==> src/rtl/processor_datapath_if.sv <==
// Control/status bundle between the instruction controller and the processor datapath.
// FLAGS exists only when DATAPATH_FLAGS_EN is defined.
interface processor_datapath_if #(
    parameter int WIDTH = 10
);
    logic [WIDTH-1:0] DIN;
    logic [1:0]       Rin;
    logic [1:0]       Rout;
    logic             ENW;
    logic             ENR;
    logic             Ain;
    logic             Gin;
    logic             Gout;
    logic [3:0]       ALUcont;
    logic             Ext;
    logic             IRin;
    logic             Clr;
    logic [WIDTH-1:0] INSTR;
    logic [1:0]       T;
    logic [WIDTH-1:0] BUS;
    logic [WIDTH-1:0] R0;
    logic [WIDTH-1:0] R1;
    logic [WIDTH-1:0] R2;
    logic [WIDTH-1:0] R3;
`ifdef DATAPATH_FLAGS_EN
    logic [2:0]       FLAGS;
`endif

    modport master (
        output DIN, Rin, Rout, ENW, ENR, Ain, Gin, Gout, ALUcont, Ext, IRin, Clr,
`ifdef DATAPATH_FLAGS_EN
        input  FLAGS,
`endif
        input  INSTR, T, BUS, R0, R1, R2, R3
    );

    modport slave (
        input  DIN, Rin, Rout, ENW, ENR, Ain, Gin, Gout, ALUcont, Ext, IRin, Clr,
`ifdef DATAPATH_FLAGS_EN
        output FLAGS,
`endif
        output INSTR, T, BUS, R0, R1, R2, R3
    );
endinterface

==> src/rtl/processor_datapath.sv <==
// Datapath of the 10-bit processor: register file, shared bus, A/ALU/G, IR and timestep counter.
// Optional {Z,N,C} flag register is enabled by defining DATAPATH_FLAGS_EN.
module processor_datapath #(
    parameter int WIDTH = 10,
    parameter int NREG  = 4
) (
    input  logic                 clk,
    input  logic                 reset,
    processor_datapath_if.slave  dp
);
    localparam int AW = $clog2(NREG);

    logic [WIDTH-1:0] r_q [NREG];
    logic [WIDTH-1:0] r_d [NREG];
    logic [WIDTH-1:0] a_q, a_d;
    logic [WIDTH-1:0] g_q, g_d;
    logic [WIDTH-1:0] ir_q, ir_d;
    logic [1:0]       t_q, t_d;
    logic [WIDTH-1:0] bus;
    logic [WIDTH-1:0] alu_res;
    logic [3:0]       shamt;

    // Fixed bus priority: external data, then G, then the register file.
    always_comb begin
        bus = '0;
        if (dp.Ext)
            bus = dp.DIN;
        else if (dp.Gout)
            bus = g_q;
        else if (dp.ENR)
            bus = r_q[dp.Rout];
    end

    assign shamt = bus[3:0];

    always_comb begin
        alu_res = bus;
        case (dp.ALUcont)
            4'b0010: alu_res = a_q + bus;
            4'b0011: alu_res = a_q - bus;
            4'b0100: alu_res = -bus;
            4'b0101: alu_res = ~bus;
            4'b0110: alu_res = a_q & bus;
            4'b0111: alu_res = a_q | bus;
            4'b1000: alu_res = a_q ^ bus;
            4'b1001: alu_res = a_q << shamt;
            4'b1010: alu_res = a_q >> shamt;
            4'b1011: alu_res = WIDTH'($signed(a_q) >>> shamt);
            default: alu_res = bus;
        endcase
    end

    generate
        for (genvar gi = 0; gi < NREG; gi++) begin : g_rf_next
            always_comb begin
                r_d[gi] = r_q[gi];
                if (dp.ENW && (dp.Rin == AW'(gi)))
                    r_d[gi] = bus;
            end
        end
    endgenerate

    always_comb begin
        a_d  = dp.Ain  ? bus : a_q;
        g_d  = dp.Gin  ? alu_res : g_q;
        ir_d = dp.IRin ? bus : ir_q;
        t_d  = dp.Clr  ? 2'd0 : t_q + 2'd1;
    end

    always_ff @(posedge clk) begin
        if (reset) begin
            for (int i = 0; i < NREG; i++)
                r_q[i] <= '0;
            a_q  <= '0;
            g_q  <= '0;
            ir_q <= '0;
            t_q  <= 2'd0;
        end else begin
            for (int i = 0; i < NREG; i++)
                r_q[i] <= r_d[i];
            a_q  <= a_d;
            g_q  <= g_d;
            ir_q <= ir_d;
            t_q  <= t_d;
        end
    end

`ifdef DATAPATH_FLAGS_EN
    logic [WIDTH:0] add_ext;
    logic           carry;
    logic [2:0]     flags_q, flags_d;

    assign add_ext = {1'b0, a_q} + {1'b0, bus};

    // C is meaningful only for add (carry out) and sub (no borrow).
    always_comb begin
        carry = 1'b0;
        if (dp.ALUcont == 4'b0010)
            carry = add_ext[WIDTH];
        else if (dp.ALUcont == 4'b0011)
            carry = (a_q >= bus);
        flags_d = flags_q;
        if (dp.Gin)
            flags_d = {(alu_res == '0), alu_res[WIDTH-1], carry};
    end

    always_ff @(posedge clk) begin
        if (reset)
            flags_q <= 3'b000;
        else
            flags_q <= flags_d;
    end

    assign dp.FLAGS = flags_q;
`endif

    assign dp.BUS   = bus;
    assign dp.INSTR = ir_q;
    assign dp.T     = t_q;
    assign dp.R0    = r_q[0];
    assign dp.R1    = r_q[1];
    assign dp.R2    = r_q[2];
    assign dp.R3    = r_q[3];
endmodule

==> src/flat_wrapper.sv <==
// flat-port wrapper written by rule: the top's interface ports become plain ports
module processor_datapath_flat 
#(
    parameter int WIDTH = 10,
    parameter int NREG  = 4
)
  (clk, reset, dp_DIN, dp_Rin, dp_Rout, dp_ENW, dp_ENR, dp_Ain, dp_Gin, dp_Gout, dp_ALUcont, dp_Ext, dp_IRin, dp_Clr, dp_INSTR, dp_T, dp_BUS, dp_R0, dp_R1, dp_R2, dp_R3);
  processor_datapath_if #(.WIDTH(WIDTH)) dp_i ();
  input  logic clk;
  input  logic reset;
  input wire logic [$bits(dp_i.DIN)-1:0] dp_DIN;
  input wire logic [$bits(dp_i.Rin)-1:0] dp_Rin;
  input wire logic [$bits(dp_i.Rout)-1:0] dp_Rout;
  input wire logic [$bits(dp_i.ENW)-1:0] dp_ENW;
  input wire logic [$bits(dp_i.ENR)-1:0] dp_ENR;
  input wire logic [$bits(dp_i.Ain)-1:0] dp_Ain;
  input wire logic [$bits(dp_i.Gin)-1:0] dp_Gin;
  input wire logic [$bits(dp_i.Gout)-1:0] dp_Gout;
  input wire logic [$bits(dp_i.ALUcont)-1:0] dp_ALUcont;
  input wire logic [$bits(dp_i.Ext)-1:0] dp_Ext;
  input wire logic [$bits(dp_i.IRin)-1:0] dp_IRin;
  input wire logic [$bits(dp_i.Clr)-1:0] dp_Clr;
  output wire logic [$bits(dp_i.INSTR)-1:0] dp_INSTR;
  output wire logic [$bits(dp_i.T)-1:0] dp_T;
  output wire logic [$bits(dp_i.BUS)-1:0] dp_BUS;
  output wire logic [$bits(dp_i.R0)-1:0] dp_R0;
  output wire logic [$bits(dp_i.R1)-1:0] dp_R1;
  output wire logic [$bits(dp_i.R2)-1:0] dp_R2;
  output wire logic [$bits(dp_i.R3)-1:0] dp_R3;
  assign dp_i.DIN = dp_DIN;
  assign dp_i.Rin = dp_Rin;
  assign dp_i.Rout = dp_Rout;
  assign dp_i.ENW = dp_ENW;
  assign dp_i.ENR = dp_ENR;
  assign dp_i.Ain = dp_Ain;
  assign dp_i.Gin = dp_Gin;
  assign dp_i.Gout = dp_Gout;
  assign dp_i.ALUcont = dp_ALUcont;
  assign dp_i.Ext = dp_Ext;
  assign dp_i.IRin = dp_IRin;
  assign dp_i.Clr = dp_Clr;
  assign dp_INSTR = dp_i.INSTR;
  assign dp_T = dp_i.T;
  assign dp_BUS = dp_i.BUS;
  assign dp_R0 = dp_i.R0;
  assign dp_R1 = dp_i.R1;
  assign dp_R2 = dp_i.R2;
  assign dp_R3 = dp_i.R3;
  processor_datapath #(.WIDTH(WIDTH), .NREG(NREG)) u_core (.clk(clk), .reset(reset), .dp(dp_i));
endmodule
==> config.mk <==
export PLATFORM = ihp-sg13g2
export DESIGN_NAME = processor_datapath_flat
export DESIGN_NICKNAME = d
export VERILOG_FILES = /design/src/rtl/processor_datapath_if.sv /design/src/rtl/processor_datapath.sv /design/src/flat_wrapper.sv
export SDC_FILE = /design/constraint.sdc
export NUM_CORES = 1
export LEC_CHECK = 0
export ABC_AREA = 1
export BUFFER_PORTS_ARGS = -buffer_cell sg13g2_buf_2
export CAP_MARGIN = 20
export CORE_MARGIN = 24
export CORE_UTILIZATION = 53
export CTS_CLUSTER_SIZE = 4
export DETAILED_ROUTE_END_ITERATION = 10
export HOLD_SLACK_MARGIN = 0.12
export PLACE_DENSITY = 0.75
export SLEW_MARGIN = 10
export SYNTH_ARGS = -nofsm -noshare
export SYNTH_HDL_FRONTEND = slang
export SYNTH_SLANG_ARGS = --single-unit
==> constraint.sdc <==
create_clock -name clk -period 3.2 [get_ports clk]
set_clock_uncertainty 0.2 [all_clocks]
set_input_delay 0.96 -clock clk [delete_from_list [all_inputs] [get_ports clk]]
set_output_delay 0.96 -clock clk [all_outputs]
set_load 0.005 [all_outputs]
==> results of run 1 <==
-- per-layer routing --
metal / track usage / vias to the layer above
Metal5: 0 / -
Metal4: 0.00287 / 14
Metal3: 0.177 / 260
Metal2: 0.252 / 2779
Metal1: - / 3202
-- through the flow --
step                cells  instance area, um2
finish               1051               12400
global route         1051               12400
CTS                  1051               12400
detailed placement   1025               11600
global placement     1025               11600
floorplan             900               10800
-- state kept, by name (all words and copies together) (netlist names) --
| name | cells |
|---|---|
| u_core.g_q | 10 |
| u_core.a_q | 10 |
| u_core.dp.INSTR | 10 |
| u_core.r_q | 40 |
| u_core.dp.T | 2 |
-- cells by family (layout without fill, tap and decap cells) --
logic type      count (synthesis)  count (layout)  share of synthesized area
flops                          72              72                      0.345
compound gates                291             291                      0.267
xor+xnor                        7               7                    0.00993
simple gates                  320             320                      0.266
buf+inv                       138             289                      0.112
other cells                     1              72                   0.000709
-- path summary, 6_finish.rpt --
check,start,endpoint,slack (ns),cells past startpoint
max reg2reg,u_core.r_q[3][0],u_core.g_q[4],1.05,19
min,u_core.dp.INSTR[7],u_core.dp.INSTR[7],0.12,2
max,dp_Rout[0],dp_BUS[9],0.10,10
min reg2reg,u_core.dp.INSTR[7],u_core.dp.INSTR[7],0.12,2
-- synthesized netlist by cell type (all sizes together) (7+ instances only) --
cell type / n / area (um2)
a21oi: 143 / 1320
o21ai: 132 / 1200
nand4: 7 / 76.2
nor2b: 13 / 125
nand3: 38 / 345
dfrbpq: 72 / 3530
nor2: 77 / 581
nand2b: 41 / 383
nor3: 14 / 127
nand2: 117 / 933
inv: 85 / 508
buf: 53 / 637
a221oi: 8 / 116
-- power by group through the flow --
stage | Sequential [W] | Combinational (W) | Clock [W]
after floorplan | 0.00131 | 0.000319 | 0
after global placement | 0.00132 | 0.000453 | 0
after detailed placement | 0.00132 | 0.000456 | 0
after CTS | 0.00131 | 0.000460 | 0.00110
after global routing | 0.00132 | 0.000520 | 0.00114
final | 0.00132 | 0.000466 | 0.00108
-- layout make-up --
| type | instances | area share |
|---|---|---|
| multi-input combinational | 618 | 0.449 |
| sequential | 72 | 0.284 |
| timing repair buffer | 179 | 0.120 |
| clock buffer | 17 | 0.0604 |
| tie | 72 | 0.0421 |
| inverter | 85 | 0.0410 |
| clock inverter | 8 | 0.00351 |
-- critical path, stage by stage --
cell	delay, ns
buf_2	0.12
buf_2	0.14
buf_1	0.10
nand2b_1	0.05
nand3_1	0.10
a21oi_2	0.11
nand2b_1	0.09
nand2_1	0.06
inv_1	0.10
buf_2	0.11
-- repair_timing --
| item | 4_1_cts | 5_1_grt |
|---|---|---|
| gates resized for setup | 0 | 1 |
| hold endpoints to repair | 1 | 0 |
| hold buffers | 1 | 0 |
| endpoints found under the setup margin | 0 | 1 |
==> flow_metrics.tcl, run 1 <==
set metrics [dict create \
    setup_ws_ns 0.105 \
    drv_fanout 1 \
    clk_pin_slew_ns 0.03 \
    drtPass1Iterations 4 \
    fill_cells 1054 \
    fin_crit_sh 0.967 \
    rows 36 \
    p_comb_frac 0.163 \
    critical_path_class "in -> out" \
    vias 6255 \
    final_nets 1073 \
    ios 90 \
    numClockSinks 72 \
    final_common_cell "a21oi_1" \
    grt_pass1_vias 6155 \
    avgSynthCellArea_um2 12.3 \
    cts_inserted_buffers 17 \
    multiInputGateArea_mm2 0.00556 \
    gp_congestion 0.547 \
    die_h_um 187 \
    p_per_area_mw_per_mm2 231 \
    setup_tns_ns 0 \
    via_per_inst 5.95 \
    cts_tree "done" \
    syn2layout_area_growth_pct 21.1 \
    switchingPower_w 0.000664 \
    wl_metal4_um 1820 \
    clockRootBuffer "buf_8" \
    synth-seq-cells 72 \
    track_usage 0.106 \
    slew_headroom 0.801 \
    netlist_instances 829 \
    drt_iter0_drc 448 \
    seqCellArea_mm2 0.00353 \
    grt_max_degree 17 \
    antenna_found_initial 0 \
    yosysWarnings 1 \
    internal_power_w 0.00220 \
    overflow 0 \
    grt_pass1_wl_um 41300 \
    critPathMaxFanout 8 \
    final_cell_mix "a21oi_1, o21ai_1, buf_2" \
    crit_required_ns 2.04 \
    cts.path.max_buffers 2 \
    place_hpwl_um 21800 \
    outcome "complete, but fails checks" \
    rsz0062_at_grt "no" \
    fmaxAchievable_mhz 323 \
    leakage_nw 466 \
    cts_htree_levels 4 \
    seq_area_frac_synth 0.345 \
    maxCapViolCount 0 \
    synth_flop_cell "dfrbpq_1" \
    holdWs_ns 0.124 \
    worstPathArrival_ns 1.94 \
    antenna_left 0 \
    taps 0 \
    power.share.switching 0.232 \
    diodes 0 \
    metal3WireLength_um 12800 \
    violations "max-fanout violations" \
    seqPwrFrac 0.459 \
    worstMarginPinSlew_ns 0.498 \
    drc_errors 0 \
    io_buffers 89 \
    drive_gt1_frac 0.154 \
    maxUsedRoutingLayer "Metal5" \
    min_period_ns 3.10 \
    setup_viol 0 \
    final_util 0.657 \
    insertion_delay_ns 0.29 \
    postCtsSetupBuffers 0 \
    dieArea_mm2 0.0350 \
    wl_metal2_um 12300 \
    start_util 0.542 \
    endpoint_kind "output port" \
    core_area_mm2 0.0189 \
    irDropWorstVdd_v 0.0102 \
    start_kind "primary input" \
    syn_area_mm2 0.0102 \
    p_clk_frac 0.378 \
    wire_per_inst_um 25.7 \
    power_w 0.00287 \
    ys_types 35 \
    slew_viol_final 0 \
    worst_hold_path_type "reg -> reg" \
    dp_slack_ns 0.0683 \
    finalHoldViolations 0 \
    die_w_um 187 \
    wl_um 27000 \
]
(Power assumes the default switching activity.)
==> run 2: changes to the inputs <==
RECOVER_POWER = 50   (was unset)
==> run 2 against run 1 <==
Compared with the run above:
- the run still ends with max-fanout violations unresolved
- register-to-register slack about the same
- via count shrank 0.11%
- flip-flop and latch count unchanged
- worst hold slack worse by 0.0010 ns
- count of clock-buffer cells in the layout stayed put
- first-iteration DRC count rose by 4.9%
- power fell by 0.28%
- clock power is essentially flat
- critical endpoint unchanged
- largest cell class unchanged
==> flow_metrics.tcl, run 2 (synthesis gave the netlist of run 1 again) <==
set metrics [dict create \
    outcome "complete, but fails checks" \
    violations "max-fanout violations" \
    cts_inserted_buffers 17 \
    p_per_area_mw_per_mm2 232 \
    min-delay-start "u_core.dp.INSTR[4]" \
    ios 90 \
    maxUsedRoutingLayer "Metal5" \
    die_h_um 187 \
    fill_cells 1086 \
    critical_path_class "in -> out" \
    setup_viol 0 \
    cpMostUsedCell "buf_2" \
    track_usage 0.106 \
    wire_per_inst_um 25.6 \
    critPathMaxFanout 8 \
    final_util 0.652 \
    rr_startpoint "u_core.r_q[3][0]" \
    finalHoldViolations 0 \
    gp_congestion 0.547 \
    r2r-end "u_core.g_q[4]" \
    clk_pin_slew_ns 0.03 \
    cts.path.max_buffers 2 \
    reg2reg_slack_ns 1.05 \
    layout.cells.non_filler 1051 \
    antenna_left 0 \
    worstMarginPinSlew_ns 0.494 \
    taps 0 \
    io_buffers 89 \
    wl_metal4_um 1860 \
    leakage_nw 464 \
    cts_htree_levels 4 \
    syn2layout_area_growth_pct 20.2 \
    final_common_cell "a21oi_1" \
    drtPass1Iterations 5 \
    die_w_um 187 \
    start_kind "primary input" \
    diodes 0 \
    endpoint_kind "output port" \
    antenna_found_initial 0 \
    grt_pass1_wl_um 41300 \
    top_register "u_core.r_q" \
    drc_errors 0 \
    core_area_mm2 0.0189 \
    grt_max_degree 17 \
    setup_tns_ns 0 \
    grt_pass1_vias 6155 \
    worst_hold_path_type "reg -> reg" \
    clockRootBuffer "buf_8" \
    fmaxAchievable_mhz 323 \
    metal3WireLength_um 12800 \
    drv_fanout 1 \
    numClockSinks 72 \
    ff2ff_path_depth 19 \
    overflow 0 \
    start_util 0.542 \
    fin_crit_sh 0.967 \
    min_period_ns 3.09 \
    place_inst 1025 \
    slew_headroom 0.803 \
    min_path_cells 2 \
    dieArea_mm2 0.0350 \
    whs_endpoint "u_core.dp.INSTR[4]" \
    via_per_inst 5.94 \
    irDropWorstVdd_v 0.0101 \
    worstPathArrival_ns 1.93 \
    setup_ws_ns 0.105 \
    drt_iter0_drc 470 \
    vias 6248 \
    cts_tree "done" \
    maxCapViolCount 0 \
    drive_gt1_frac 0.102 \
    rows 36 \
    dp_slack_ns 0.0683 \
    crit_required_ns 2.04 \
    place_hpwl_um 21800 \
    crit_chain "buf_2 > buf_2 > buf_1 > nand2b_1 > nand3_1 > a21oi_2 > nand2b_1 > nand2_1 > inv_1 > buf_2" \
    wl_metal2_um 12200 \
    insertion_delay_ns 0.29 \
    cp_slowest_cell "buf_2" \
    wl_um 27000 \
    slew_viol_final 0 \
    cpPeakStageDelay_ns 0.14 \
    final_nets 1073 \
    rsz0062_at_grt "no" \
    final_cell_mix "a21oi_1, buf_1, o21ai_1" \
    largest_reg_flops 40 \
]
## run 2: cell count changes in the layout (fill, tap and decap cells not counted)
cell     delta
buf_2      -54
nand2_2     -1
nand2_1     +1
buf_1      +54
## run 2: layout make-up
type / count / area, um2 / area share
inverters: 85 / 508 / 0.0413
clock inverters: 8 / 43.5 / 0.00354
multi-input cells: 618 / 5560 / 0.452
repair buffers: 179 / 1390 / 0.113
flip-flops and latches: 72 / 3530 / 0.287
tie cells: 72 / 523 / 0.0425
clock buffers: 17 / 749 / 0.0609
## run 2: worst max path at each step
| stage | startpoint | end | depth (start not counted) |
|---|---|---|---|
| floorplan | dp_Rout[0] | dp_BUS[7] | 11 |
| global placement | dp_Rout[0] | u_core.g_q[8] | 21 |
| detailed placement | dp_Rout[0] | u_core.g_q[4] | 21 |
| CTS | dp_Rout[0] | dp_BUS[9] | 10 |
| global route | dp_Rout[1] | dp_BUS[8] | 10 |
| finish | dp_Rout[0] | dp_BUS[9] | 10 |
## run 2: worst max-delay path, delay by kind of cell
| kind | cells | cell delay (ns) |
|---|---|---|
| buffers and inverters | 5 | 0.56 |
| and+or+nand+nor | 4 | 0.30 |
| AOI/OAI and AO/OA | 1 | 0.11 |
## run 2: power breakdown
group          switching [W]  total, W  internal, W
Combinational       0.000302  0.000459     0.000156
Sequential         0.0000305   0.00131      0.00128
Clock               0.000330   0.00108     0.000755
## run 2: per-stage QoR
step                      power, W  hold WS [ns]  area (um2)
final                      0.00286         0.123       12300
after global routing       0.00297         0.137       12300
after CTS                  0.00287         0.126       12400
after detailed placement   0.00178        0.0947       11600
after global placement     0.00178        0.0872       11600
after floorplan            0.00163        0.0687       10800
## run 2: repair_timing
| action | in CTS | in global routing |
|---|---|---|
| hold buffers | 1 | 0 |
| endpoints found under the hold margin | 1 | 0 |
| endpoints found under the setup margin | 0 | 1 |
| setup buffers | 0 | 0 |
| gates resized for setup | 0 | 1 |
## run 2: per-layer routing
metal | GRT usage | vias up
Metal2 | 0.252 | 2763
Metal5 | 0 | -
Metal4 | 0.00287 | 8
Metal1 | - | 3200
Metal3 | 0.177 | 277
==> run 3: changes to the inputs <==
--- a/config.mk
+++ b/config.mk
@@ -10,9 +10,10 @@
 export CAP_MARGIN = 20
 export CORE_MARGIN = 24
-export CORE_UTILIZATION = 53
+export CORE_UTILIZATION = 30
 export CTS_CLUSTER_SIZE = 4
 export DETAILED_ROUTE_END_ITERATION = 10
+export GPL_ROUTABILITY_DRIVEN = 0
 export HOLD_SLACK_MARGIN = 0.12
-export PLACE_DENSITY = 0.75
+export PLACE_DENSITY = 0.47
 export RECOVER_POWER = 50
 export SLEW_MARGIN = 10
==> constraint.sdc (replaced) <==
create_clock -name clk -period 3.2 [get_ports clk]
set_clock_uncertainty 0.2 [all_clocks]
set_input_delay 0.96 -clock clk [delete_from_list [all_inputs] [get_ports clk]]
set_output_delay 0.96 -clock clk [all_outputs]
set_load 0.05 [all_outputs]
==> run 3 against run 2 <==
Compared with the run above:
- the flow still finishes with violations (max-fanout violations)
- design area is 2.7% higher
- non-clock buffer count is 35 higher
- count of clock-buffer cells in the layout unchanged
- worst setup slack worse by 0.011 ns
- combinational power rose by 25%
- die area up 55%
- flip-flop and latch count stayed put
==> flow_metrics.tcl, run 3 (synthesis gave the netlist of run 1 again) <==
set metrics [dict create \
    outcome "complete, but fails checks" \
    violations "max-fanout violations" \
    final_common_cell "buf_1" \
    top_register "u_core.r_q" \
    critical_path_class "in -> out" \
    slew_viol_final 0 \
    crit_chain "buf_2 > inv_8 > buf_1 > a21oi_1 > o21ai_1 > a21oi_1 > nand2b_1 > nand2_1 > inv_1 > buf_2" \
    crit_required_ns 2.04 \
    taps 0 \
    largest_reg_flops 40 \
    worstMarginPinSlew_ns 0.649 \
    cts_htree_levels 4 \
    syn2layout_area_growth_pct 23.4 \
    cts_inserted_buffers 17 \
    clk_pin_slew_ns 0.03 \
    dieArea_mm2 0.0542 \
    grt_pass1_vias 6327 \
    finalHoldViolations 0 \
    use_metal4 0.00176 \
    place_area_mm2 0.0119 \
    die_w_um 233 \
    slew_headroom 0.741 \
    wl_um 31500 \
    crit_family "buffers and inverters" \
    grtUsagemetal3 0.135 \
    cts.path.max_buffers 2 \
    numClockSinks 72 \
    rows 48 \
    leakage_nw 1330 \
    fin_crit_sh 0.970 \
    endpoint_kind "output port" \
    worstPathArrival_ns 1.95 \
    drc_errors 0 \
    track_usage 0.0771 \
    ios 90 \
    insertion_delay_ns 0.30 \
    irDropWorstVdd_v 0.0136 \
    antenna_found_initial 0 \
    overflow 0 \
    diodes 0 \
    drive_gt1_frac 0.111 \
    setup_tns_ns 0 \
    clockRootBuffer "buf_8" \
    die_h_um 233 \
    final_util 0.378 \
    drt_iter0_drc 246 \
    io_buffers 89 \
    start_util 0.306 \
    final_nets 1108 \
    use_metal2 0.176 \
    min_period_ns 3.11 \
    vias 6294 \
    final_cell_mix "buf_1, a21oi_1, o21ai_1" \
    via_per_inst 5.80 \
    maxCapViolCount 0 \
    cp_slowest_cell "buf_2" \
    fmaxAchievable_mhz 322 \
    rsz0062_at_grt "no" \
    grt_max_degree 17 \
    grt_pass1_wl_um 46100 \
    critPathMaxFanout 8 \
    p_per_area_mw_per_mm2 236 \
    stdcell_area_mm2 0.0126 \
    drv_fanout 1 \
    wire_per_inst_um 29.0 \
    core_area_mm2 0.0334 \
    cp_num_buf_inv 5 \
    setup_viol 0 \
    place_hpwl_um 26000 \
    fill_cells 2321 \
    antenna_left 0 \
    reg2reg_slack_ns 0.97 \
    cpPeakStageDelay_ns 0.16 \
    worst_hold_path_type "reg -> reg" \
    start_kind "primary input" \
    grt_most_used_layer "Metal2" \
    cts_tree "done" \
    drtPass1Iterations 5 \
]
## run 3: changes by cell type in the layout (fill, tap and decap cells not counted)
| cell | change |
|---|---|
| a21oi_2 | -1 |
| buf_1 | +22 |
| a21oi_1 | +1 |
| buf_8 | +2 |
| buf_4 | +4 |
| nand2_2 | +1 |
| inv_1 | -1 |
| inv_2 | +1 |
| nand2_1 | -1 |
| buf_2 | +7 |
## run 3: power by group
part	internal [W]	switching [W]	total [W]
logic	0.000175	0.000397	0.000572
clock network	0.000755	0.000332	0.00109
registers	0.00128	0.0000325	0.00132
## run 3: worst register-to-register path: cells and delay by family, from the launching register on
family | cells | stage delay, ns
buf+inv | 5 | 0.48
simple gates | 9 | 0.68
flops | 1 | 0.20
compound gates | 5 | 0.53
## run 3: final cells by class
class,instances,area (um2),share of cell area
repair buffers,214,1720,0.136
inverters,85,510,0.0404
flip-flops and latches,72,3530,0.279
multi-input cells,618,5560,0.440
clock buffers,17,749,0.0593
clock inverters,8,43.5,0.00345
tie cells,72,523,0.0414
## run 3: final timing paths
kind	from	endpoint	cells after the start
max reg2reg	u_core.r_q[1][0]	u_core.g_q[0]	19
max	dp_Rout[0]	dp_BUS[9]	10
min reg2reg	u_core.dp.T[1]	u_core.dp.T[1]	2
min	u_core.dp.T[1]	u_core.dp.T[1]	2
## run 3: what timing repair did
| item | 4_1_cts | 5_1_grt |
|---|---|---|
| hold endpoints to repair | 1 | 0 |
| setup buffers | 0 | 3 |
| endpoints found under the setup margin | 0 | 3 |
| gates resized for setup | 0 | 3 |
| hold buffers | 1 | 0 |
## run 3: per-stage QoR
stage / hold slack [ns] / total power, W / instances / setup slack (ns)
2_1_floorplan: 0.102 / 0.00171 / 900 / 0.232
3_3_place_gp: 0.0846 / 0.00191 / 1057 / 0.0422
6_report: 0.122 / 0.00298 / 1086 / 0.0945
4_1_cts: 0.128 / 0.00300 / 1083 / 0.0544
5_1_grt: 0.140 / 0.00309 / 1086 / 0.00946
3_5_place_dp: 0.0800 / 0.00191 / 1057 / 0.0475
## run 3: routing by layer
layer,up-vias,wire length [um]
Metal1,3269,-
Metal2,2870,15200
Metal3,149,15100
Metal4,6,1110
Metal5,-,60
